Note: the PDK is modified. The flow below ran on ASAP7 with modified .lib files, in which the cells' delays, pin capacitances and power were randomly rescaled. The results are therefore not those of the original ASAP7. The other PDK files (.lef, .gds, wire RC) are unchanged.

### config.mk
export PLATFORM = asap7
export DESIGN_NAME = imem_loader
export DESIGN_NICKNAME = d
export VERILOG_FILES = /design/src/rtl/imem_loader_pkg.sv /design/src/rtl/imem_array.sv /design/src/rtl/imem_loader.sv
export SDC_FILE = /design/constraint.sdc
export NUM_CORES = 1
export LEC_CHECK = 0
export BC_NLDM_LIB_FILES = /design/modified/asap7sc7p5t_AO_RVT_FF_nldm_211120.lib /design/modified/asap7sc7p5t_INVBUF_RVT_FF_nldm_220122.lib /design/modified/asap7sc7p5t_OA_RVT_FF_nldm_211120.lib /design/modified/asap7sc7p5t_SIMPLE_RVT_FF_nldm_211120.lib /design/modified/asap7sc7p5t_SEQ_RVT_FF_nldm_220123.lib
export BUFFER_PORTS_ARGS = -buffer_cell BUFx2_ASAP7_75t_R
export CAP_MARGIN = 15
export CORE_MARGIN = 2.5
export CORE_UTILIZATION = 35
export CORNER = BC
export CTS_CLUSTER_DIAMETER = 25
export DETAILED_ROUTE_END_ITERATION = 10
export PLACE_DENSITY = 0.52
export SYNTH_ARGS = -nofsm -noshare
export SYNTH_HDL_FRONTEND = slang
export SYNTH_HIERARCHICAL = 1
export SYNTH_MINIMUM_KEEP_SIZE = 0
export SYNTH_SLANG_ARGS = --single-unit
### constraint.sdc
# times in ps, capacitances in fF
create_clock -name clk -period 160 [get_ports clk]
set_clock_uncertainty 15 [all_clocks]
set_input_delay 16 -clock clk [delete_from_list [all_inputs] [get_ports clk]]
set_output_delay 16 -clock clk [all_outputs]
set_load 0.5 [all_outputs]
### src/rtl/imem_loader_pkg.sv
`default_nettype none
// ============================================================================
// Module  : imem_loader_pkg
// Brief   : Shared types and constants for the instruction-memory loader.
// Revision: 1.0 - initial release
// ============================================================================
package imem_loader_pkg;

   localparam int INSTR_W = 8;
   localparam logic [INSTR_W-1:0] NOP_INSTR = 8'h00;

   typedef enum logic [1:0] {
      ST_IDLE = 2'd0,
      ST_LOAD = 2'd1,
      ST_OVF  = 2'd2,
      ST_RUN  = 2'd3
   } state_t;

endpackage : imem_loader_pkg
`default_nettype wire

### src/rtl/imem_array.sv
`default_nettype none
// ============================================================================
// Module  : imem_array
// Brief   : DEPTH x INSTR_W storage, synchronous write, asynchronous read.
// Revision: 1.0 - initial release
// ============================================================================
module imem_array
   import imem_loader_pkg::*;
#(
   parameter int DEPTH = 16,
   parameter int AW    = 4
) (
   input  logic               clk,
   input  logic               we,
   input  logic [AW-1:0]      waddr,
   input  logic [INSTR_W-1:0] wdata,
   input  logic [AW-1:0]      raddr,
   output logic [INSTR_W-1:0] rdata
);

   logic [INSTR_W-1:0] mem_q [DEPTH];

   always_ff @(posedge clk) begin
      if (we) begin
         mem_q[waddr] <= wdata;
      end
   end

   // Read-before-write: a same-cycle write lands only after the edge.
   assign rdata = mem_q[raddr];

endmodule : imem_array
`default_nettype wire

### src/rtl/imem_loader.sv
`default_nettype none
// ============================================================================
// Module  : imem_loader
// Brief   : Streams a program image into instruction memory and holds the
//           core in reset until a complete image is present.
// Revision: 1.0 - initial release
// ============================================================================
module imem_loader
   import imem_loader_pkg::*;
#(
   parameter int DEPTH = 16,
   parameter int AW    = 4
) (
   input  logic               clk,
   input  logic               rst,
   input  logic               start,
   input  logic               s_valid,
   input  logic [INSTR_W-1:0] s_data,
   input  logic               s_last,
   output logic               s_ready,
   input  logic [AW-1:0]      fetch_addr,
   output logic [INSTR_W-1:0] fetch_data,
   output logic               core_rst,
   output logic               load_done,
   output logic               load_err,
   output logic [AW:0]        word_count
);

   if (AW != $clog2(DEPTH)) begin : g_bad_aw
      $error("imem_loader: AW must equal log2(DEPTH)");
   end

   localparam logic [AW-1:0] LAST_PTR = AW'(DEPTH - 1);
   localparam logic [AW-1:0] PTR_ONE  = AW'(1);
   localparam logic [AW:0]   CNT_ONE  = (AW + 1)'(1);

   state_t             state_q,  state_d;
   logic [AW-1:0]      wr_ptr_q, wr_ptr_d;
   logic [AW:0]        count_q,  count_d;
   logic               err_q,    err_d;
   logic               we;
   logic               xfer;
   logic [INSTR_W-1:0] rd_word;

   assign s_ready = (state_q == ST_LOAD) || (state_q == ST_OVF);
   assign xfer    = s_valid && s_ready;

   always_ff @(posedge clk) begin
      if (rst) begin
         state_q  <= ST_IDLE;
         wr_ptr_q <= '0;
         count_q  <= '0;
         err_q    <= 1'b0;
      end else begin
         state_q  <= state_d;
         wr_ptr_q <= wr_ptr_d;
         count_q  <= count_d;
         err_q    <= err_d;
      end
   end

   always_comb begin
      state_d  = state_q;
      wr_ptr_d = wr_ptr_q;
      count_d  = count_q;
      err_d    = err_q;
      we       = 1'b0;
      case (state_q)
         ST_IDLE, ST_RUN: begin
            if (start) begin
               state_d  = ST_LOAD;
               wr_ptr_d = '0;
               count_d  = '0;
               err_d    = 1'b0;
            end
         end
         ST_LOAD: begin
            if (xfer) begin
               we      = 1'b1;
               count_d = count_q + CNT_ONE;
               if (s_last) begin
                  state_d = ST_RUN;
               end else if (wr_ptr_q == LAST_PTR) begin
                  // Memory full: pointer parks on the last slot instead of wrapping.
                  state_d = ST_OVF;
               end else begin
                  wr_ptr_d = wr_ptr_q + PTR_ONE;
               end
            end
         end
         ST_OVF: begin
            if (xfer) begin
               err_d = 1'b1;
               if (s_last) begin
                  state_d = ST_RUN;
               end
            end
         end
         default: state_d = ST_IDLE;
      endcase
   end

   imem_array #(
      .DEPTH (DEPTH),
      .AW    (AW)
   ) u_array (
      .clk   (clk),
      .we    (we),
      .waddr (wr_ptr_q),
      .wdata (s_data),
      .raddr (fetch_addr),
      .rdata (rd_word)
   );

   // Unloaded slots read as NOP so stale contents never reach the core.
   assign fetch_data = ({1'b0, fetch_addr} < count_q) ? rd_word : NOP_INSTR;
   assign core_rst   = (state_q != ST_RUN);
   assign load_done  = (state_q == ST_RUN);
   assign load_err   = err_q;
   assign word_count = count_q;

endmodule : imem_loader
`default_nettype wire

### asap7_excerpts/config.mk
# Some lines of asap7/config.mk
# A value set with ?= is a default, which the design's own settings replace.
export DONT_USE_CELLS          = *x1p*_ASAP7* *xp*_ASAP7*
export DONT_USE_CELLS          += SDF* ICG*
export IO_PLACER_H             ?= M4
export IO_PLACER_V             ?= M5
export PLACE_DENSITY ?= 0.60
export MIN_ROUTING_LAYER       ?= M2
export MIN_CLK_ROUTING_LAYER   ?= M4
export MAX_ROUTING_LAYER       ?= M7
### asap7_excerpts/tech.lef
# Some lines of asap7/lef/asap7_tech_1x_201209.lef
LAYER M2
  TYPE ROUTING ;
  DIRECTION HORIZONTAL ;
  WIDTH 0.018 ;
  PITCH 0.045 0.036 ;
END M2
LAYER M3
  TYPE ROUTING ;
  DIRECTION VERTICAL ;
  PITCH 0.036 ;
  WIDTH 0.018 ;
END M3
LAYER M4
  TYPE ROUTING ;
  DIRECTION HORIZONTAL ;
  PITCH 0.048 ;
  WIDTH 0.024 ;
END M4
LAYER M5
  TYPE ROUTING ;
  DIRECTION VERTICAL ;
  PITCH 0.048 ;
  WIDTH 0.024 ;
END M5
LAYER M6
  TYPE ROUTING ;
  DIRECTION HORIZONTAL ;
  PITCH 0.064 ;
  WIDTH 0.032 ;
END M6
LAYER M7
  TYPE ROUTING ;
  DIRECTION VERTICAL ;
  PITCH 0.064 ;
  WIDTH 0.032 ;
  TYPE ROUTING ;
  DIRECTION VERTICAL ;
END M7
# Some lines of asap7/lef/asap7sc7p5t_28_R_1x_220121a.lef
SITE asap7sc7p5t
  CLASS CORE ;
  SIZE 0.054 BY 0.270 ;
END asap7sc7p5t
### asap7_excerpts/setRC.tcl
# Some lines of asap7/setRC.tcl
# Resistance in kohm and capacitance in fF, per um of wire. Final timing uses extracted values instead.
set_layer_rc -layer M2 -resistance 4.62311E-02 -capacitance 1.84542E-01
set_layer_rc -layer M3 -resistance 3.63251E-02 -capacitance 1.53955E-01
set_layer_rc -layer M4 -resistance 2.03083E-02 -capacitance 1.89434E-01
set_layer_rc -layer M5 -resistance 1.93005E-02 -capacitance 1.71593E-01
set_layer_rc -layer M6 -resistance 1.18619E-02 -capacitance 1.76146E-01
set_layer_rc -layer M7 -resistance 1.25311E-02 -capacitance 1.47030E-01
set_wire_rc -signal -resistance 3.23151E-02 -capacitance 1.73323E-01
set_wire_rc -clock -resistance 5.13971E-02 -capacitance 1.44549E-01
### asap7_excerpts/modified/cells.lib
/* modified .lib: these are not the original PDK's values */
/* Excerpt of the modified library that the flow read. It holds, for a selection of cell families,
   the type with the most instances after synthesis of the first run. Some cells of the worst setup
   path after synthesis of the first run are included. Delay tables are given for some arcs of that
   path, cut to the rows and columns near its slews and loads. Of an arc's conditions, only those
   that set its delay on the path are kept. The other tables are samples, cut to their first index
   points. Units and nominal conditions, the same in each file, are given once. Everything else is
   left out. */
/* /design/modified/asap7sc7p5t_AO_RVT_FF_nldm_211120.lib (modified) */
library (asap7sc7p5t_AO_RVT_FF_nldm_211120) {
  delay_model : table_lookup;
  capacitive_load_unit (1,ff);
  leakage_power_unit : "1pW";
  time_unit : "1ps";
  voltage_unit : "1V";
  nom_voltage : 0.77;
  lu_table_template (delay_template_7x7_x1) {
    variable_1 : input_net_transition;
    variable_2 : total_output_net_capacitance;
  }
  cell (AO21x1_ASAP7_75t_R) {
    area : 0.08748;
    leakage_power () {
      value : 109.9;
    }
    pin (Y) {
      direction : output;
      function : "(A1 * A2) + (B)";
      max_capacitance : 46.08;
      timing () {
        related_pin : "A1";
        timing_sense : positive_unate;
        timing_type : combinational;
        cell_rise (delay_template_7x7_x1) {
          index_1 ("5, 10");
          index_2 ("0.72, 1.44");
          values ( \
            "7.75246, 9.18263", \
            "8.30447, 9.73696" \
          );
        }
      }
    }
    pin (A1) {
      direction : input;
      capacitance : 0.694409;
    }
    pin (A2) {
      direction : input;
      capacitance : 0.710274;
    }
    pin (B) {
      direction : input;
      capacitance : 0.710599;
    }
  }
}
/* /design/modified/asap7sc7p5t_INVBUF_RVT_FF_nldm_220122.lib (modified) */
library (asap7sc7p5t_INVBUF_RVT_FF_nldm_211120) {
  lu_table_template (delay_template_7x7_x1) {
    variable_1 : input_net_transition;
    variable_2 : total_output_net_capacitance;
  }
  cell (BUFx2_ASAP7_75t_R) {
    area : 0.0729;
    leakage_power () {
      value : 158.301;
    }
    pin (Y) {
      direction : output;
      function : "A";
      max_capacitance : 92.16;
    }
    pin (A) {
      direction : input;
      capacitance : 0.55396;
    }
  }
  cell (BUFx3_ASAP7_75t_R) {
    area : 0.08748;
    pin (Y) {
      direction : output;
      function : "A";
      max_capacitance : 92.16;
      timing () {
        related_pin : "A";
        timing_sense : positive_unate;
        timing_type : combinational;
        cell_fall (delay_template_7x7_x1) {
          index_1 ("5, 10, 20");
          index_2 ("5.76, 11.52");
          values ( \
            "11.8815, 15.3359", \
            "13.0395, 16.4952", \
            "15.2611, 18.726" \
          );
        }
      }
    }
    pin (A) {
      direction : input;
      capacitance : 0.665772;
    }
  }
  cell (INVx1_ASAP7_75t_R) {
    area : 0.04374;
    leakage_power () {
      value : 51.5336;
    }
    pin (Y) {
      direction : output;
      function : "!A";
      max_capacitance : 46.08;
      timing () {
        related_pin : "A";
        timing_sense : negative_unate;
        timing_type : combinational;
        cell_rise (delay_template_7x7_x1) {
          index_1 ("5, 10, 20");
          index_2 ("0.72, 1.44, 2.88");
          values ( \
            "3.14032, 4.33438, 6.67255", \
            "4.03397, 5.35117, 7.6788", \
            "5.29867, 7.04831, 9.80532" \
          );
        }
      }
    }
    pin (A) {
      direction : input;
      capacitance : 0.594833;
    }
  }
}
/* /design/modified/asap7sc7p5t_OA_RVT_FF_nldm_211120.lib (modified) */
library (asap7sc7p5t_OA_RVT_FF_nldm_211120) {
  lu_table_template (delay_template_7x7_x1) {
    variable_1 : input_net_transition;
    variable_2 : total_output_net_capacitance;
  }
  power_lut_template (power_template_7x7_x1) {
    variable_1 : input_transition_time;
    variable_2 : total_output_net_capacitance;
  }
  cell (OA21x2_ASAP7_75t_R) {
    area : 0.10206;
    leakage_power () {
      value : 241.522;
    }
    pin (Y) {
      direction : output;
      function : "(A1 * B) + (A2 * B)";
      max_capacitance : 92.16;
      timing () {
        related_pin : "B";
        timing_sense : positive_unate;
        timing_type : combinational;
        when : "(A1 * !A2)";
        cell_rise (delay_template_7x7_x1) {
          index_1 ("5, 10");
          index_2 ("1.44, 2.88");
          values ( \
            "10.8678, 12.5769", \
            "11.4829, 13.191" \
          );
        }
      }
      internal_power () {
        related_pin : "B";
        when : "(!A1 * A2)";
        rise_power (power_template_7x7_x1) {
          index_1 ("5, 10, 20");
          index_2 ("1.44, 2.88, 5.76");
          values ( \
            "0.260898, 0.272972, 0.286426", \
            "0.253809, 0.265081, 0.279251", \
            "0.248094, 0.25616, 0.261129" \
          );
        }
      }
    }
    pin (A1) {
      direction : input;
      capacitance : 0.537971;
    }
    pin (A2) {
      direction : input;
      capacitance : 0.564186;
    }
    pin (B) {
      direction : input;
      capacitance : 0.553599;
    }
  }
}
/* /design/modified/asap7sc7p5t_SIMPLE_RVT_FF_nldm_211120.lib (modified) */
library (asap7sc7p5t_SIMPLE_RVT_FF_nldm_250407) {
  lu_table_template (delay_template_7x7) {
    variable_1 : input_net_transition;
    variable_2 : total_output_net_capacitance;
  }
  power_lut_template (power_template_7x7) {
    variable_1 : input_transition_time;
    variable_2 : total_output_net_capacitance;
  }
  cell (AND2x2_ASAP7_75t_R) {
    area : 0.08748;
    cell_leakage_power : 123.376;
    leakage_power () {
      value : 123.376;
    }
    pin (Y) {
      direction : output;
      function : "(A * B)";
      max_capacitance : 92.16;
      timing () {
        related_pin : "A";
        timing_sense : positive_unate;
        timing_type : combinational;
        cell_rise (delay_template_7x7) {
          index_1 ("5, 10");
          index_2 ("1.44, 2.88");
          values ( \
            "9.52887, 11.1605", \
            "10.1649, 11.795" \
          );
        }
      }
    }
    pin (A) {
      direction : input;
      capacitance : 0.469387;
    }
    pin (B) {
      direction : input;
      capacitance : 0.478919;
    }
  }
  cell (MAJx2_ASAP7_75t_R) {
    area : 0.13122;
    cell_leakage_power : 340.224;
    leakage_power () {
      value : 340.224;
    }
    pin (Y) {
      direction : output;
      function : "(A * B) + (A * C) + (B * C)";
      max_capacitance : 92.16;
      timing () {
        related_pin : "A";
        timing_sense : positive_unate;
        timing_type : combinational;
        cell_rise (delay_template_7x7) {
          index_1 ("5, 10, 20");
          index_2 ("1.44, 2.88");
          values ( \
            "14.4014, 16.6295", \
            "15.653, 17.8777", \
            "18.129, 20.347" \
          );
        }
      }
    }
    pin (A) {
      direction : input;
      capacitance : 0.726098;
    }
    pin (B) {
      direction : input;
      capacitance : 1.37577;
    }
    pin (C) {
      direction : input;
      capacitance : 1.18477;
    }
  }
  cell (NAND2x1_ASAP7_75t_R) {
    area : 0.08748;
    cell_leakage_power : 120.488;
    leakage_power () {
      value : 120.488;
    }
    pin (Y) {
      direction : output;
      function : "(!A) + (!B)";
      max_capacitance : 46.08;
      timing () {
        related_pin : "B";
        timing_sense : negative_unate;
        timing_type : combinational;
        cell_rise (delay_template_7x7) {
          index_1 ("10, 20");
          index_2 ("0.72, 1.44");
          values ( \
            "4.91644, 6.24733", \
            "6.32911, 8.0892" \
          );
        }
      }
      internal_power () {
        related_pin : "B";
        rise_power (power_template_7x7) {
          index_1 ("5, 10");
          index_2 ("0.72, 1.44, 2.88");
          values ( \
            "0.372948, 0.407753, 0.439599", \
            "0.340151, 0.370348, 0.405471" \
          );
        }
      }
    }
    pin (A) {
      direction : input;
      capacitance : 0.981872;
    }
    pin (B) {
      direction : input;
      capacitance : 0.9833;
    }
  }
  cell (NOR2x1_ASAP7_75t_R) {
    area : 0.08748;
    cell_leakage_power : 84.8649;
    leakage_power () {
      value : 84.8649;
    }
    pin (Y) {
      direction : output;
      function : "(!A * !B)";
      max_capacitance : 46.08;
      timing () {
        related_pin : "A";
        timing_sense : negative_unate;
        timing_type : combinational;
        cell_rise (delay_template_7x7) {
          index_1 ("5, 10");
          index_2 ("0.72, 1.44");
          values ( \
            "4.32459, 5.52863", \
            "5.10138, 6.34385" \
          );
        }
      }
    }
    pin (A) {
      direction : input;
      capacitance : 1.01318;
    }
    pin (B) {
      direction : input;
      capacitance : 1.0269;
    }
  }
  cell (OR4x1_ASAP7_75t_R) {
    area : 0.10206;
    cell_leakage_power : 95.6061;
    leakage_power () {
      value : 95.6061;
    }
    pin (Y) {
      direction : output;
      function : "(A) + (B) + (C) + (D)";
      max_capacitance : 46.08;
    }
    pin (A) {
      direction : input;
      capacitance : 0.716054;
    }
    pin (B) {
      direction : input;
      capacitance : 0.668873;
    }
    pin (C) {
      direction : input;
      capacitance : 0.667444;
    }
    pin (D) {
      direction : input;
      capacitance : 0.687183;
    }
  }
  cell (OR5x1_ASAP7_75t_R) {
    area : 0.11664;
    pin (Y) {
      direction : output;
      function : "(A) + (B) + (C) + (D) + (E)";
      max_capacitance : 46.08;
      timing () {
        related_pin : "C";
        timing_sense : positive_unate;
        timing_type : combinational;
        cell_fall (delay_template_7x7) {
          index_1 ("10, 20");
          index_2 ("0.72, 1.44, 2.88");
          values ( \
            "18.4077, 20.3146, 23.4056", \
            "19.4845, 21.3898, 24.4793" \
          );
        }
      }
    }
    pin (A) {
      direction : input;
      capacitance : 0.618401;
    }
    pin (B) {
      direction : input;
      capacitance : 0.569501;
    }
    pin (C) {
      direction : input;
      capacitance : 0.567317;
    }
    pin (D) {
      direction : input;
      capacitance : 0.567759;
    }
    pin (E) {
      direction : input;
      capacitance : 0.612197;
    }
  }
  cell (XNOR2x2_ASAP7_75t_R) {
    area : 0.16038;
    cell_leakage_power : 268.595;
    leakage_power () {
      value : 268.595;
    }
    pin (Y) {
      direction : output;
      function : "(A * B) + (!A * !B)";
      max_capacitance : 92.16;
      timing () {
        related_pin : "A";
        timing_sense : non_unate;
        timing_type : combinational;
        cell_rise (delay_template_7x7) {
          index_1 ("5, 10, 20");
          index_2 ("1.44, 2.88");
          values ( \
            "14.9294, 16.5619", \
            "15.7613, 17.3977", \
            "17.2173, 18.8516" \
          );
        }
      }
    }
    pin (A) {
      direction : input;
      capacitance : 1.11471;
    }
    pin (B) {
      direction : input;
      capacitance : 1.04477;
    }
  }
}
/* /design/modified/asap7sc7p5t_SEQ_RVT_FF_nldm_220123.lib (modified) */
library (asap7sc7p5t_SEQ_RVT_FF_nldm_220123) {
  lu_table_template (delay_template_7x7) {
    variable_1 : input_net_transition;
    variable_2 : total_output_net_capacitance;
  }
  power_lut_template (passive_power_template_7x1) {
    variable_1 : input_transition_time;
  }
  cell (DFFHQNx1_ASAP7_75t_R) {
    area : 0.2916;
    leakage_power () {
      value : 195.907;
    }
    pin (QN) {
      direction : output;
      function : "IQN";
      max_capacitance : 46.08;
      timing () {
        related_pin : "CLK";
        timing_sense : non_unate;
        timing_type : rising_edge;
        cell_rise (delay_template_7x7) {
          index_1 ("5, 10");
          index_2 ("0.72, 1.44");
          values ( \
            "37.4679, 41.1657", \
            "39.2139, 42.8674" \
          );
        }
      }
    }
    pin (CLK) {
      direction : input;
      capacitance : 0.54289;
      internal_power () {
        when : "(!D * !QN)";
        fall_power (passive_power_template_7x1) {
          index_1 ("5, 10, 20");
          values ( \
            "0.839429, 0.832653, 0.826622" \
          );
        }
      }
    }
    pin (D) {
      direction : input;
      capacitance : 0.646204;
    }
    ff (IQN,IQNN) {
      clocked_on : "CLK";
      next_state : "!D";
    }
  }
}
(results with the modified .lib)
# ---- After elaboration in Yosys (flattened, before gate mapping)
# Memory sizes are Yosys's and may differ from the RTL's.
# Index checks and enable logic that the tools add are counted.
dict set report totals {
  romBits 0
  memories 1
  input_bits 17
  out_inout_bits 17
  ramBits 128
  regBits 12
  elab_cells 53
  latch_bits 0
}
# memory depth word_bits read_ports rd_ports_with_merged_regs write_ports line_no
set memory_table {}
lappend memory_table {u_array.mem_q 16 8 1 0 1 imem_array.sv:21} ;# logic [INSTR_W-1:0] mem_q [DEPTH];
dict set report classes {
  muxes 23
  reduce_logical 10
  bitwise 0
  div_mod_pow 0
  n_shift 0
  n_addsub 2
  order_cmp 1
  multipliers 0
  n_eq_ne 12
}
# operator count
set op_table {}
lappend op_table {{4-bit 2-to-1 mux} 4}
lappend op_table {{2-bit inequality test (second input constant)} 7}
lappend op_table {{2-bit 2-to-1 mux} 6}
lappend op_table {{5-bit 2-to-1 mux} 2}
lappend op_table {{5-bit case mux with 2 select lines} 1}
lappend op_table {{5-bit AND reduction} 2}
lappend op_table {{8-bit 2-to-1 mux} 1}
lappend op_table {{4-bit case mux with 2 select lines} 1}
lappend op_table {{1-bit 2-to-1 mux} 6}
lappend op_table {{2-bit case mux with 3 select lines} 1}
lappend op_table {{3-bit AND reduction} 2}
lappend op_table {{5-bit by 1-bit adder with 5-bit output (second input constant)} 1}
lappend op_table {{4-bit by 5-bit less-than comparator with 1-bit output} 1}
lappend op_table {{4-bit by 1-bit adder with 4-bit output (second input constant)} 1}
lappend op_table {{2-bit equality test (second input constant)} 2}
lappend op_table {{4-bit equality test (second input constant)} 1}
lappend op_table {{2-bit nonzero test} 2}
lappend op_table {{3-bit by 2-bit inequality test with 1-bit output (second input constant)} 1}
lappend op_table {{2-bit by 1-bit equality test with 1-bit output (second input constant)} 1}
lappend op_table {{2-bit zero test} 1}
lappend op_table {{1-bit case mux with 2 select lines} 1}
lappend op_table {{2-bit OR reduction} 1}
lappend op_table {{1-bit logical AND} 1}
lappend op_table {{1-bit logical OR} 1}

# ---- Logic depth before layout (Yosys ltp)
# Gate-level depths: netlist of the first run.
dict set report logic_depth {
  word_depth 7
  mapped_depth 10
  depth_no_buf 7
}

# ---- Hierarchy
# Netlist of the first run, hierarchy kept.
# mod n_inst area_each_um2 cells_per_inst seq_area_each_um2
set modules_own_cells {}
lappend modules_own_cells {imem_array 1 89.594 693 37.325}
lappend modules_own_cells {imem_loader 1 11.824 104 3.499}

# ---- Worst setup path before layout of the first run
# Ideal clock, no wire load.
dict set report synth_timing {
  path_type {register to register}
  start {register state_q[1]}
  end {memory u_array.mem_q[0][5]}
  path_slack_ps -14.2
  period_less_slack_ps 174.2
  n_path_buf 3
  setup_ps 16.4
  t_arrival_ps 142.7
  t_required_ps 128.6
  stages_incl_launch_ff 11
  path_cell_list {DFFHQNx1 -> BUFx6f -> NAND2x1 -> OR2x2 -> INVx1 -> INVx1 -> OR5x1 -> BUFx3 -> BUFx3 -> NAND2x1 -> OA21x2}
}
dict set report synth_between {
  elab_chain_cells 7
  elab_cells_between_ends 8
  classes_between {2 x eq/ne; 4 x mux; 2 x reduce/logical}
}
# element line_no
set synth_lines {}
lappend synth_lines {{start: declaration} imem_loader.sv:37} ;# state_t state_q, state_d;
lappend synth_lines {{start signal: assignment} imem_loader.sv:55} ;# state_q <= state_d;
lappend synth_lines {{2-bit by 1-bit equality test with 1-bit output or 2-bit equality test (tied branches)} {imem_loader.sv:45, imem_loader.sv:68}}
lappend synth_lines {{1-bit logical OR} imem_loader.sv:45} ;# assign s_ready = (state_q == ST_LOAD) || (state_q == ST_OVF);
lappend synth_lines {{1-bit logical AND} imem_loader.sv:46} ;# assign xfer = s_valid && s_ready;
lappend synth_lines {{1-bit 2-to-1 mux} imem_loader.sv:78} ;# if (xfer) begin
lappend synth_lines {{1-bit 2-to-1 mux *} imem_loader.sv:68} ;# case (state_q)
lappend synth_lines {{via we} imem_loader.sv:41} ;# logic we;
lappend synth_lines {{1-bit 2-to-1 mux *} imem_array.sv:24} ;# if (we) begin
lappend synth_lines {{1-bit 2-to-1 mux (not written as such) *} imem_array.sv:25} ;# mem_q[waddr] <= wdata;
lappend synth_lines {{end: declaration} imem_array.sv:21}
# The timed path passes the listed nets; every way through them passes the cells marked *.

# ---- Final worst setup path of the first run
dict set report layout_timing {
  start {memory u_array.mem_q[6][3]}
  end {output port fetch_data[3]}
}
dict set report layout_between {
  elab_chain_cells 2
}
# element line_no
set layout_lines {}
lappend layout_lines {{memory 16 x 8 bit} --}
lappend layout_lines {{via rd_word[3]} imem_loader.sv:43} ;# logic [INSTR_W-1:0] rd_word;
lappend layout_lines {{8-bit 2-to-1 mux} imem_loader.sv:116} ;# assign fetch_data = ({1'b0, fetch_addr} < count_q) ? rd_word : NOP_INSTR;
lappend layout_lines {{end: declaration} imem_loader.sv:22} ;# output logic [INSTR_W-1:0] fetch_data,
# The timed path passes the listed nets, and every way through them passes these cells.

# ---- The excerpt's cells in the synthesized netlist of the first run
# cell count total_area_um2
set synth_cell_usage {}
lappend synth_cell_usage {NAND2x1 167 14.609}
lappend synth_cell_usage {DFFHQNx1 140 40.824}
lappend synth_cell_usage {OA21x2 103 10.512}
lappend synth_cell_usage {INVx1 84 3.674}
lappend synth_cell_usage {NOR2x1 33 2.887}
lappend synth_cell_usage {AO21x1 31 2.712}
lappend synth_cell_usage {BUFx2 22 1.604}
lappend synth_cell_usage {BUFx3 21 1.837}
lappend synth_cell_usage {AND2x2 18 1.575}
lappend synth_cell_usage {OR4x1 10 1.021}
lappend synth_cell_usage {OR5x1 6 0.700}
lappend synth_cell_usage {XNOR2x2 1 0.160}
lappend synth_cell_usage {MAJx2 1 0.131}
lappend synth_cell_usage {{types not in the excerpt (18)} 160 19.173}
lappend synth_cell_usage {{all cells} 797 101.418}

# ---- Slew, load and delay along the worst setup path after synthesis of the first run
# Ideal clock, no wire load.
dict set report synth_launch {
  path_type {register to register}
  launch_clock_arrival_ps 0.0
}
# cell arc edge_in_out in_slew_ps load_fF arc_delay_ps out_arrival_ps
set synth_arcs {}
lappend synth_arcs {DFFHQNx1 CLK->QN rise->rise 0.0 1.28 38.6 38.6}
lappend synth_arcs {BUFx6f A->Y rise->rise 18.1 6.87 12.3 50.9}
lappend synth_arcs {NAND2x1 A->Y rise->fall 7.6 1.17 4.5 55.4}
lappend synth_arcs {OR2x2 B->Y fall->fall 5.2 3.64 11.9 67.3}
lappend synth_arcs {INVx1 A->Y fall->rise 8.0 2.12 6.0 73.3}
lappend synth_arcs {INVx1 A->Y rise->fall 9.0 4.83 9.5 82.8}
lappend synth_arcs {OR5x1 C->Y fall->fall 15.4 0.67 18.8 101.7}
lappend synth_arcs {BUFx3 A->Y fall->fall 6.6 6.57 12.7 114.4}
lappend synth_arcs {BUFx3 A->Y fall->fall 10.1 6.48 13.5 127.9}
lappend synth_arcs {NAND2x1 B->Y fall->rise 10.0 0.55 4.6 132.5}
lappend synth_arcs {OA21x2 B->Y rise->rise 7.5 0.65 10.2 142.7}
dict set report synth_capture {
  t_arrival_ps 142.7
  t_required_ps 128.6
  path_slack_ps -14.2
}

(results with the modified .lib)
==> results of run 1 <==
worst max path at each step:
stage / slack [ps] / cells past startpoint / endpoint / startpoint
after floorplan: -0.2 / 8 / u_array/mem_q[9][5]$_DFFE_PP_ / wr_ptr_q[0]$_SDFFE_PP0P_
after global placement: 2 / 8 / fetch_data[5] / fetch_addr[1]
after detailed placement: 1 / 8 / fetch_data[2] / fetch_addr[1]
after CTS: -32 / 7 / fetch_data[0] / word_count[0]$_SDFFE_PP0P_
after global routing: -38 / 7 / fetch_data[6] / word_count[0]$_SDFFE_PP0P_
final: -32 / 6 / fetch_data[3] / u_array/mem_q[6][3]$_DFFE_PP_
cell usage in the layout, fill, tap and decap left out, drive strengths merged, types with 3 or more instances in the layout:
| master | n |
|---|---|
| NAND2 | 167 |
| CKINVDC | 3 |
| OA211 | 67 |
| OR3 | 5 |
| AND3 | 7 |
| DFFHQN | 140 |
| OA33 | 16 |
| NOR2 | 33 |
| AND2 | 18 |
| AOI21 | 4 |
| OAI21 | 6 |
| OR2 | 9 |
| OR4 | 10 |
| BUF | 162 |
| OR5 | 6 |
| INV | 99 |
| AO21 | 39 |
| OA21 | 103 |
metrics by stage:
step	TNS [ps]	cells	setup WS [ps]
2_1_floorplan	-1.37	797	-0.232
3_3_place_gp	0	924	2.48
3_5_place_dp	0	924	1.25
4_1_cts	-836	1016	-32.0
5_1_grt	-409	1026	-37.8
6_report	-266	1026	-31.7
per-layer routing:
metal  track usage  part of all wire
M6               0                 0
M4          0.0166             0.068
M5          0.0123             0.020
M3           0.109              0.49
M7               0                 0
M2           0.127              0.42
critical path, delay by kind of cell, from the launching register on:
| family | cells | cell delay (ps) |
|---|---|---|
| simple gates | 3 | 23 |
| buf+inv | 1 | 8 |
| flops | 1 | 47 |
| compound gates | 2 | 37 |
cell usage after synthesis (2+ instances only):
master / instances
BUFx12f: 4
OR3x1: 5
AO21x1: 31
BUFx2: 22
INVx2: 4
INVx1: 84
OR5x1: 6
OR2x2: 9
BUFx4f: 10
AND3x1: 7
OA33x2: 16
NAND2x1: 167
BUFx6f: 13
OR4x1: 10
AOI21x1: 4
AO21x2: 8
OA21x2: 103
DFFHQNx1: 140
OAI21x1: 6
OA211x2: 67
BUFx3: 21
NOR2x1: 33
AO32x1: 2
AND2x2: 18
what timing repair did:
| action | in CTS | in global routing |
|---|---|---|
| pin swaps | 4 | 9 |
| resized for setup | 6 | 30 |
| setup buffers | 7 | 5 |
| gates cloned | 0 | 6 |
| hold endpoints to repair | 140 | 0 |
| hold buffers | 54 | 0 |
| endpoints found under the setup margin | 11 | 140 |
where the power goes:
group,internal (µW),switching (µW)
clock network,798,604
registers,1610,30.3
logic,271,174
final cells by class:
type | instances | share of cell area
Clock buffer | 18 | 0.0297
Multi-Input combinational cell | 498 | 0.427
Timing Repair Buffer | 144 | 0.113
Inverter | 89 | 0.0355
Clock inverter | 13 | 0.0164
Sequential cell | 140 | 0.348
Tap cell | 124 | 0.0308
kinds of logic after synthesis:
kind of cell | Yosys count | synth area share
AOI/OAI and AO/OA | 240 | 0.257
xor gates and xnor gates | 1 | 0.00158
adders and majority gates | 1 | 0.00129
buffers and inverters | 159 | 0.114
DFF | 140 | 0.403
and+or+nand+nor | 256 | 0.224
registers in the layout, indices dropped and copies added (netlist names):
signal / flops
word_count: 5
load_err: 1
state_q: 2
u_array/mem_q: 128
wr_ptr_q: 4
==> flow_summary_export.csv, run 1 <==
group,metric,value,unit
status,outcome,"finished, violations left",
status,violations,"setup timing",
placement,place.port_buffers,33,
power,max-vdd-ir-drop,8.24,mV
power,p_total,3490,µW
detailed_routing,drc_errors,0,
grt,grt_first_pass_wirelength,3370,µm
clock_network,clk_latency,45,ps
final_layout,final-seq-area,40.8,µm²
yosys,avgSynthCellArea,0.127,µm²
yosys,synth_warnings,33,
grt,overflow,0,
floorplan,die_h,22.0,µm
worst_hold_path,whs_endpoint,"wr_ptr_q[1]$_SDFFE_PP0P_",
detailed_routing,routedWlPerCell,2.24,µm
sta,whs,1.45,ps
power,power_density,29700,mW/mm²
sta,timing.final.crit_share,1.20,
critical_path,worst-endpoint-arrival,161,ps
critical_path,critical_path.max_fanout,2,
final_layout,design_area,117,µm²
critical_path,crit_top_cell,"AND2x2",
floorplan,initial_core_util,0.357,
yosys,synth_fp_nets,814,
sta,rsz0062_at_grt,"true",
clock_network,numCtsBuffers,17,
detailed_routing,vias_per_cell,7.06,
placement,dpl_cell_area,105,µm²
sta,post-route-min-period,192,ps
sta,slew_headroom,0.867,
sta,tightest_slew,42.5,ps
clock_network,cts-root-buf,"BUFx4",
final_layout,fill_cells,1408,
yosys,ys.flop_type,"DFFHQNx1",
clock_network,cts_tree,"done",
clock_network,cts.htree.levels,4,
sta,final-setup-viol-count,23,
critical_path,timing.rr.end,"u_array/mem_q[2][5]$_DFFE_PP_",
job,maxCapViolations,0,
detailed_routing,drt-m2-wl,972,µm
final_layout,fin_nets,907,
critical_path,path_cells,"NAND2x1, OA211x2, OA33x2, AND2x2, AND2x2, BUFx3",
worst_hold_path,hold_class,"primary input to flip-flop",
clock_network,clk_path_buf_depth,2,
detailed_routing,first_pass_iters,4,
worst_hold_path,hold_start,"rst",
worst_hold_path,hold_depth,7,
final_layout,antenna_cells,0,
sta,fmax,5220,MHz
critical_path,r2r_start,"state_q[1]$_SDFFE_PP0P_",
detailed_routing,vias,7246,
grt,track_usage,0.0547,
placement,finalWeightedCongestion,0.545,
critical_path,end_kind,"primary output",
final_layout,multiInputGateArea,50.1,µm²
detailed_routing,drt_iter0_drc,198,
yosys,synth-seq-area-share,0.403,
floorplan,rows,62,
detailed_routing,wl_m4,157,µm
grt,grt_max_degree,33,
floorplan,die_area,485,µm²
floorplan,die_w,22.0,µm
critical_path,worstSetupPathType,"flip-flop to primary output",
sta,slew_viol_final,0,
critical_path,worst-r2r-cell-count,9,
sta,final_hold_viol_count,0,
yosys,postSynthCellCount,797,
final_layout,area_growth,15.7,%
yosys,synth_top_area_frac,0.403,
yosys,netlist-cell-type-count,31,
critical_path,cp-start-kind,"flip-flop",
critical_path,cp_slowest_stage_delay,47,ps
clock_network,path_clk_slew,13,ps
final_layout,drive_gt1_frac,0.465,
placement,dp_hpwl,1480,µm
detailed_routing,wirelength,2300,µm
critical_path,r2r_setup_slack,-2,ps
yosys,synth_area_leaders,"DFFHQNx1 (40%), NAND2x1 (14%), OA21x2 (10%)",
power,leakage,0.140,µW
final_layout,final_util,0.413,
detailed_routing,route.m3.wl,1120,µm
sta,worst_slack,-31.7,ps
critical_path,cp_slowest_cell,"DFFHQNx1",
critical_path,critPathRequiredTime,129,ps
detailed_routing,antenna_left,0,
grt,grt_pass1_vias,6438,
yosys,synth_area,101,µm²
floorplan,core-area,284,µm²
floorplan,io-pin-count,34,
yosys,synth-async-reset-ratio,0,
yosys,ys_ff_latch,140,
clock_network,cts.sinks,140,
yosys,yosys.area.top_type,"DFFHQNx1",
Power figures use the tool's default switching activity.
==> run 2, diff against run 1 <==
Settings changed: ABC_AREA set to 0, MAX_ROUTING_LAYER set to M5, SYNTH_HIERARCHICAL 1 to not set, SYNTH_MINIMUM_KEEP_SIZE 0 to not set.
(results with the modified .lib)
==> flow_summary_export.csv, run 2 <==
group,metric,value,unit
grt,grt_first_pass_wirelength,3430,µm
final_layout,drive_gt1_frac,0.390,
detailed_routing,route.m3.wl,1150,µm
yosys,synth_area_leaders,"DFFHQNx1 (41%), NAND2x1 (14%), OA21x2 (9.7%)",
floorplan,die_h,21.8,µm
status,violations,"hold timing, setup timing",
final_layout,top_register,"u_array.mem_q",
clock_network,cts-root-buf,"BUFx4",
critical_path,cp-start-kind,"flip-flop",
critical_path,critical_path.max_fanout,8,
yosys,synth_top_area_frac,0.413,
placement,finalWeightedCongestion,0.584,
final_layout,antenna_cells,0,
final_layout,largest_register_ffs,128,
detailed_routing,vias,6843,
yosys,synth-async-reset-ratio,0,
detailed_routing,drt_iter0_drc,150,
clock_network,cts.sinks,140,
floorplan,rows,61,
critical_path,end_kind,"primary output",
floorplan,io-pin-count,34,
sta,final-setup-viol-count,8,
sta,worst_slack,-40.1,ps
final_layout,fill_cells,1339,
detailed_routing,routedWlPerCell,2.20,µm
clock_network,path_clk_slew,13,ps
floorplan,core-area,276,µm²
yosys,ys.flop_type,"DFFHQNx1",
job,maxCapViolations,0,
placement,dp_slack,5.07,ps
power,max-vdd-ir-drop,8.73,mV
yosys,ys_ff_latch,140,
power,sequentialPowerShare,0.465,
critical_path,worstSetupPathType,"flip-flop to primary output",
yosys,synth_most_common_cell,"NAND2x1",
placement,dp_hpwl,1530,µm
clock_network,clk_latency,43,ps
clock_network,cts.htree.levels,4,
clock_network,cts_tree,"done",
worst_hold_path,hold_class,"primary input to flip-flop",
sta,slew_viol_final,0,
detailed_routing,drc_errors,0,
detailed_routing,vias_per_cell,6.77,
detailed_routing,antenna_left,0,
sta,post-route-min-period,200,ps
sta,fin_tns_setup,-319,ps
yosys,yosys.area.top_type,"DFFHQNx1",
sta,final_hold_viol_count,1,
yosys,postSynthCellCount,771,
power,switching_power,876,µW
yosys,netlist-cell-type-count,29,
clock_network,clk_path_buf_depth,2,
grt,overflow,0,
status,outcome,"finished, violations left",
sta,tightest_slew,47.1,ps
detailed_routing,first_pass_iters,3,
yosys,synth_fp_nets,788,
grt,grt_pass1_vias,6553,
final_layout,layout_commonest_cell,"NAND2x1",
yosys,synth_warnings,1,
yosys,avgSynthCellArea,0.128,µm²
floorplan,die_area,475,µm²
floorplan,initial_core_util,0.358,
sta,timing.final.crit_share,1.25,
clock_network,numCtsBuffers,17,
yosys,synthTopCellsByCount,"NAND2x1 (157), DFFHQNx1 (140), OA21x2 (94)",
sta,rsz0062_at_grt,"true",
power,pwr-share-comb,0.152,
sta,whs,-0.248,ps
final_layout,fin_nets,893,
yosys,synth-seq-area-share,0.413,
power,p_int,2800,µW
yosys,synth_area,98.8,µm²
sta,slew_headroom,0.853,
placement,place.port_buffers,33,
critical_path,worst-endpoint-arrival,169,ps
floorplan,die_w,21.8,µm
grt,track_usage,0.0740,
final_layout,area_growth,16.0,%
power,clockPowerShare,0.384,
detailed_routing,wl_m4,126,µm
detailed_routing,drt-m2-wl,897,µm
final_layout,final_cell_mix,"NAND2x1 (157), DFFHQNx1 (140), OA21x2 (94)",
power,power_density,32100,mW/mm²
power,p_total,3680,µW
grt,grt_max_degree,33,
power,leakage,0.125,µW
detailed_routing,wirelength,2230,µm
critical_path,critPathRequiredTime,129,ps
power,switching_share,0.238,
sta,fmax,5000,MHz
-- run 2: cell count changes after synthesis, moves of 7 or more --
cell	before	now
OA211x2	67	28
NOR2x1	33	73
NAND2x1	167	157
AO21x1	31	85
BUFx4f	10	1
OA33x2	16	0
AO21x2	8	1
INVx1	84	44
OR4x1	10	3
AO33x2	0	16
OA21x2	103	94
-- run 2: final cells by class --
class | instances | area, µm² | area share
timing repair buffer | 145 | 12.7 | 0.111
inverter | 46 | 2.04 | 0.0178
clock inverter | 14 | 1.76 | 0.0154
multi-input combinational | 526 | 50.2 | 0.438
tap | 122 | 3.56 | 0.0311
sequential | 140 | 40.8 | 0.356
clock buffer | 18 | 3.48 | 0.0304
-- run 2: worst paths after layout --
path / to / start / cells past startpoint / slack [ps]
hold / removal: u_array.mem_q[12][1]$_DFFE_PP_ / s_data[1] / 5 / -0.2
setup reg to reg: u_array.mem_q[3][0]$_DFFE_PP_ / state_q[1]$_SDFFE_PP0P_ / 9 / 4
setup / recovery: fetch_data[6] / word_count[0]$_SDFFE_PP0P_ / 6 / -40
hold reg to reg: word_count[4]$_SDFFE_PP0P_ / word_count[4]$_SDFFE_PP0P_ / 1 / 24
-- run 2: routing by layer --
metal | global-route usage | up-vias | share of wire
M1 | - | 2791 | -
M2 | 0.122 | 3748 | 0.40
M3 | 0.122 | 258 | 0.52
M4 | 0.0155 | 46 | 0.057
M5 | 0.0140 | 0 | 0.025
M6 | - | 0 | 0
M7 | - | - | 0
-- run 2: cell families (layout without fill, tap and decap cells) --
group | after synthesis | count (layout) | synth area share
xor gates and xnor gates | 2 | 2 | 0.00339
adders and majority gates | 2 | 2 | 0.00266
and+or+nand+nor | 284 | 284 | 0.255
AOI/OAI and AO/OA | 238 | 238 | 0.247
buffers and inverters | 105 | 223 | 0.0788
DFF | 140 | 140 | 0.413
-- run 2: through the flow --
step / instances / utilization / area, µm²
after floorplan: 771 / - / 98.8
after global placement: 911 / 0.377 / 104
after detailed placement: 911 / 0.377 / 104
after CTS: 1004 / 0.413 / 114
after global routing: 1011 / 0.416 / 115
final: 1011 / 0.416 / 115
-- run 2: repair_timing --
| action | 4_1_cts | 5_1_grt |
|---|---|---|
| resized for setup | 11 | 0 |
| endpoints found under the setup margin | 10 | 11 |
| pin swaps | 3 | 4 |
| gates cloned | 0 | 0 |
| setup buffers | 4 | 5 |
| hold endpoints to repair | 140 | 4 |
| hold buffers | 57 | 2 |
-- run 2: power groups by stage --
stage / clock [µW] / combinational [µW] / sequential (µW)
2_1_floorplan: 0 / 438 / 1740
3_3_place_gp: 0 / 509 / 1750
3_5_place_dp: 0 / 512 / 1750
4_1_cts: 1420 / 559 / 1710
5_1_grt: 1460 / 580 / 1710
6_report: 1410 / 558 / 1710
-- run 2: critical path: stages (launching register included) --
cell	delay, ps
DFFHQNx1	41
OR2x2	12
MAJx2	16
MAJx2	17
AOI21x1	14
OA21x2	14
BUFx3	8
==> run 3, diff against run 2 <==
Settings changed: CORE_MARGIN 2.5 to 1.5, PLACE_DENSITY 0.52 to 0.53.
Clock period 160 ps to 200 ps, I/O delays scaled along.
(results with the modified .lib)
==> flow_summary_export.csv, run 3 (synthesized netlist as in run 2, its figures left out) <==
group,metric,value,unit
power,leakage,0.112,µW
sta,final-setup-viol-count,8,
floorplan,io-pin-count,34,
detailed_routing,antenna_left,0,
grt,track_usage,0.0868,
clock_network,cts.sinks,140,
floorplan,rows,61,
final_layout,top_register,"u_array.mem_q",
clock_network,path_clk_slew,9,ps
detailed_routing,drc_errors,0,
critical_path,end_kind,"primary output",
sta,rsz0062_at_grt,"true",
sta,post-route-min-period,203,ps
clock_network,cts-root-buf,"BUFx4",
critical_path,worstSetupPathType,"flip-flop to primary output",
critical_path,r2r_setup_slack,22,ps
status,violations,"setup timing",
power,max-vdd-ir-drop,6.83,mV
sta,fmax,4930,MHz
final_layout,multiInputGateArea,50.2,µm²
final_layout,largest_register_ffs,128,
worst_hold_path,hold_class,"primary input to flip-flop",
floorplan,die_h,19.8,µm
floorplan,die_area,392,µm²
clock_network,clk_path_buf_depth,2,
job,maxCapViolations,0,
sta,slew_headroom,0.790,
grt,overflow,0,
critical_path,cp-start-kind,"flip-flop",
clock_network,numCtsBuffers,17,
final_layout,final-seq-area,40.8,µm²
sta,timing.final.crit_share,1.01,
detailed_routing,vias,6734,
critical_path,worst-r2r-cell-count,5,
detailed_routing,wl_m4,104,µm
final_layout,final_util,0.399,
sta,whs,3.66,ps
critical_path,r2r_start,"wr_ptr_q[1]$_SDFFE_PP0P_",
detailed_routing,wirelength,2100,µm
critical_path,endpoint,"fetch_data[0]",
sta,fin_tns_setup,-21.4,ps
clock_network,cts_tree,"done",
clock_network,clk_latency,44,ps
placement,place.port_buffers,33,
critical_path,timing.rr.end,"u_array.mem_q[5][6]$_DFFE_PP_",
final_layout,final_cell_mix,"NAND2x1 (157), DFFHQNx1 (140), OA21x2 (94)",
sta,worst_slack,-2.93,ps
detailed_routing,vias_per_cell,6.96,
detailed_routing,first_pass_iters,4,
floorplan,core-area,276,µm²
clock_network,cts.htree.levels,4,
placement,dp_hpwl,1420,µm
critical_path,critPathRequiredTime,165,ps
detailed_routing,drt_iter0_drc,165,
floorplan,initial_core_util,0.358,
power,p_total,2910,µW
floorplan,die_w,19.8,µm
final_layout,design_area,110,µm²
critical_path,worstSetupStartpoint,"word_count[0]$_SDFFE_PP0P_",
grt,grt_first_pass_wirelength,3280,µm
detailed_routing,drt-m2-wl,853,µm
placement,dpl_cell_area,101,µm²
sta,slew_viol_final,0,
power,power_density,26500,mW/mm²
final_layout,fin_nets,849,
grt,grt_max_degree,40,
placement,finalWeightedCongestion,0.567,
sta,tightest_slew,67.3,ps
final_layout,layout_commonest_cell,"NAND2x1",
final_layout,fill_cells,1339,
detailed_routing,route.m3.wl,1090,µm
final_layout,drive_gt1_frac,0.359,
final_layout,antenna_cells,0,
status,outcome,"finished, violations left",
sta,final_hold_viol_count,0,
final_layout,area_growth,11.4,%
critical_path,critical_path.max_fanout,8,
critical_path,worst-endpoint-arrival,168,ps
detailed_routing,routedWlPerCell,2.17,µm
grt,grt_pass1_vias,6167,
==> run 3: worst min-delay path by stage <==
stage                       start                  endpoint  slack (ps)  depth (start not counted)
after floorplan               rst  wr_ptr_q[0]$_SDFFE_PP0P_          -2                          1
after global placement        rst  wr_ptr_q[0]$_SDFFE_PP0P_          12                          2
after detailed placement      rst  wr_ptr_q[0]$_SDFFE_PP0P_          12                          2
after CTS                  s_last   state_q[0]$_SDFFE_PP0P_         0.4                          5
after global routing      s_valid   state_q[1]$_SDFFE_PP0P_           1                          5
final                     s_valid   state_q[1]$_SDFFE_PP0P_           4                          5
==> run 3: routing by layer <==
layer / track usage / share of wire
M2: 0.149 / 0.41
M4: 0.0140 / 0.049
M7: - / 0
M6: - / 0
M5: 0.0178 / 0.025
M3: 0.141 / 0.52
==> run 3: power by group <==
group          internal [µW]  switching, µW
registers               1320           55.9
clock network            644            480
logic                    264            154
total                   2220            690
==> run 3: worst max-delay path, stage by stage (launching register included) <==
cell	delay (ps)
DFFHQNx1	41
OR2x2	12
MAJx2	16
MAJx2	17
AOI21x1	13
OA21x2	14
BUFx3	8
==> run 3: repair_timing <==
action / in CTS / in global routing
setup buffers: 1 / 0
gates resized for setup: 8 / 0
pin swaps: 1 / 1
hold endpoints to repair: 140 / 1
endpoints found under the setup margin: 8 / 8
hold buffers: 49 / 1
==> run 3: layout make-up <==
type | instances | area share
multi-input combinational | 526 | 0.456
sequential | 140 | 0.371
timing repair buffer | 101 | 0.0709
clock buffer | 19 | 0.0323
tap | 122 | 0.0323
clock inverter | 13 | 0.0191
inverter | 46 | 0.0185
==> run 3: per-stage QoR <==
| step | setup WS, ps | instances |
|---|---|---|
| 2_1_floorplan | 41.4 | 771 |
| 3_3_place_gp | 20.1 | 884 |
| 3_5_place_dp | 21.0 | 884 |
| 4_1_cts | -4.27 | 966 |
| 5_1_grt | -10.4 | 967 |
| 6_report | -2.93 | 967 |
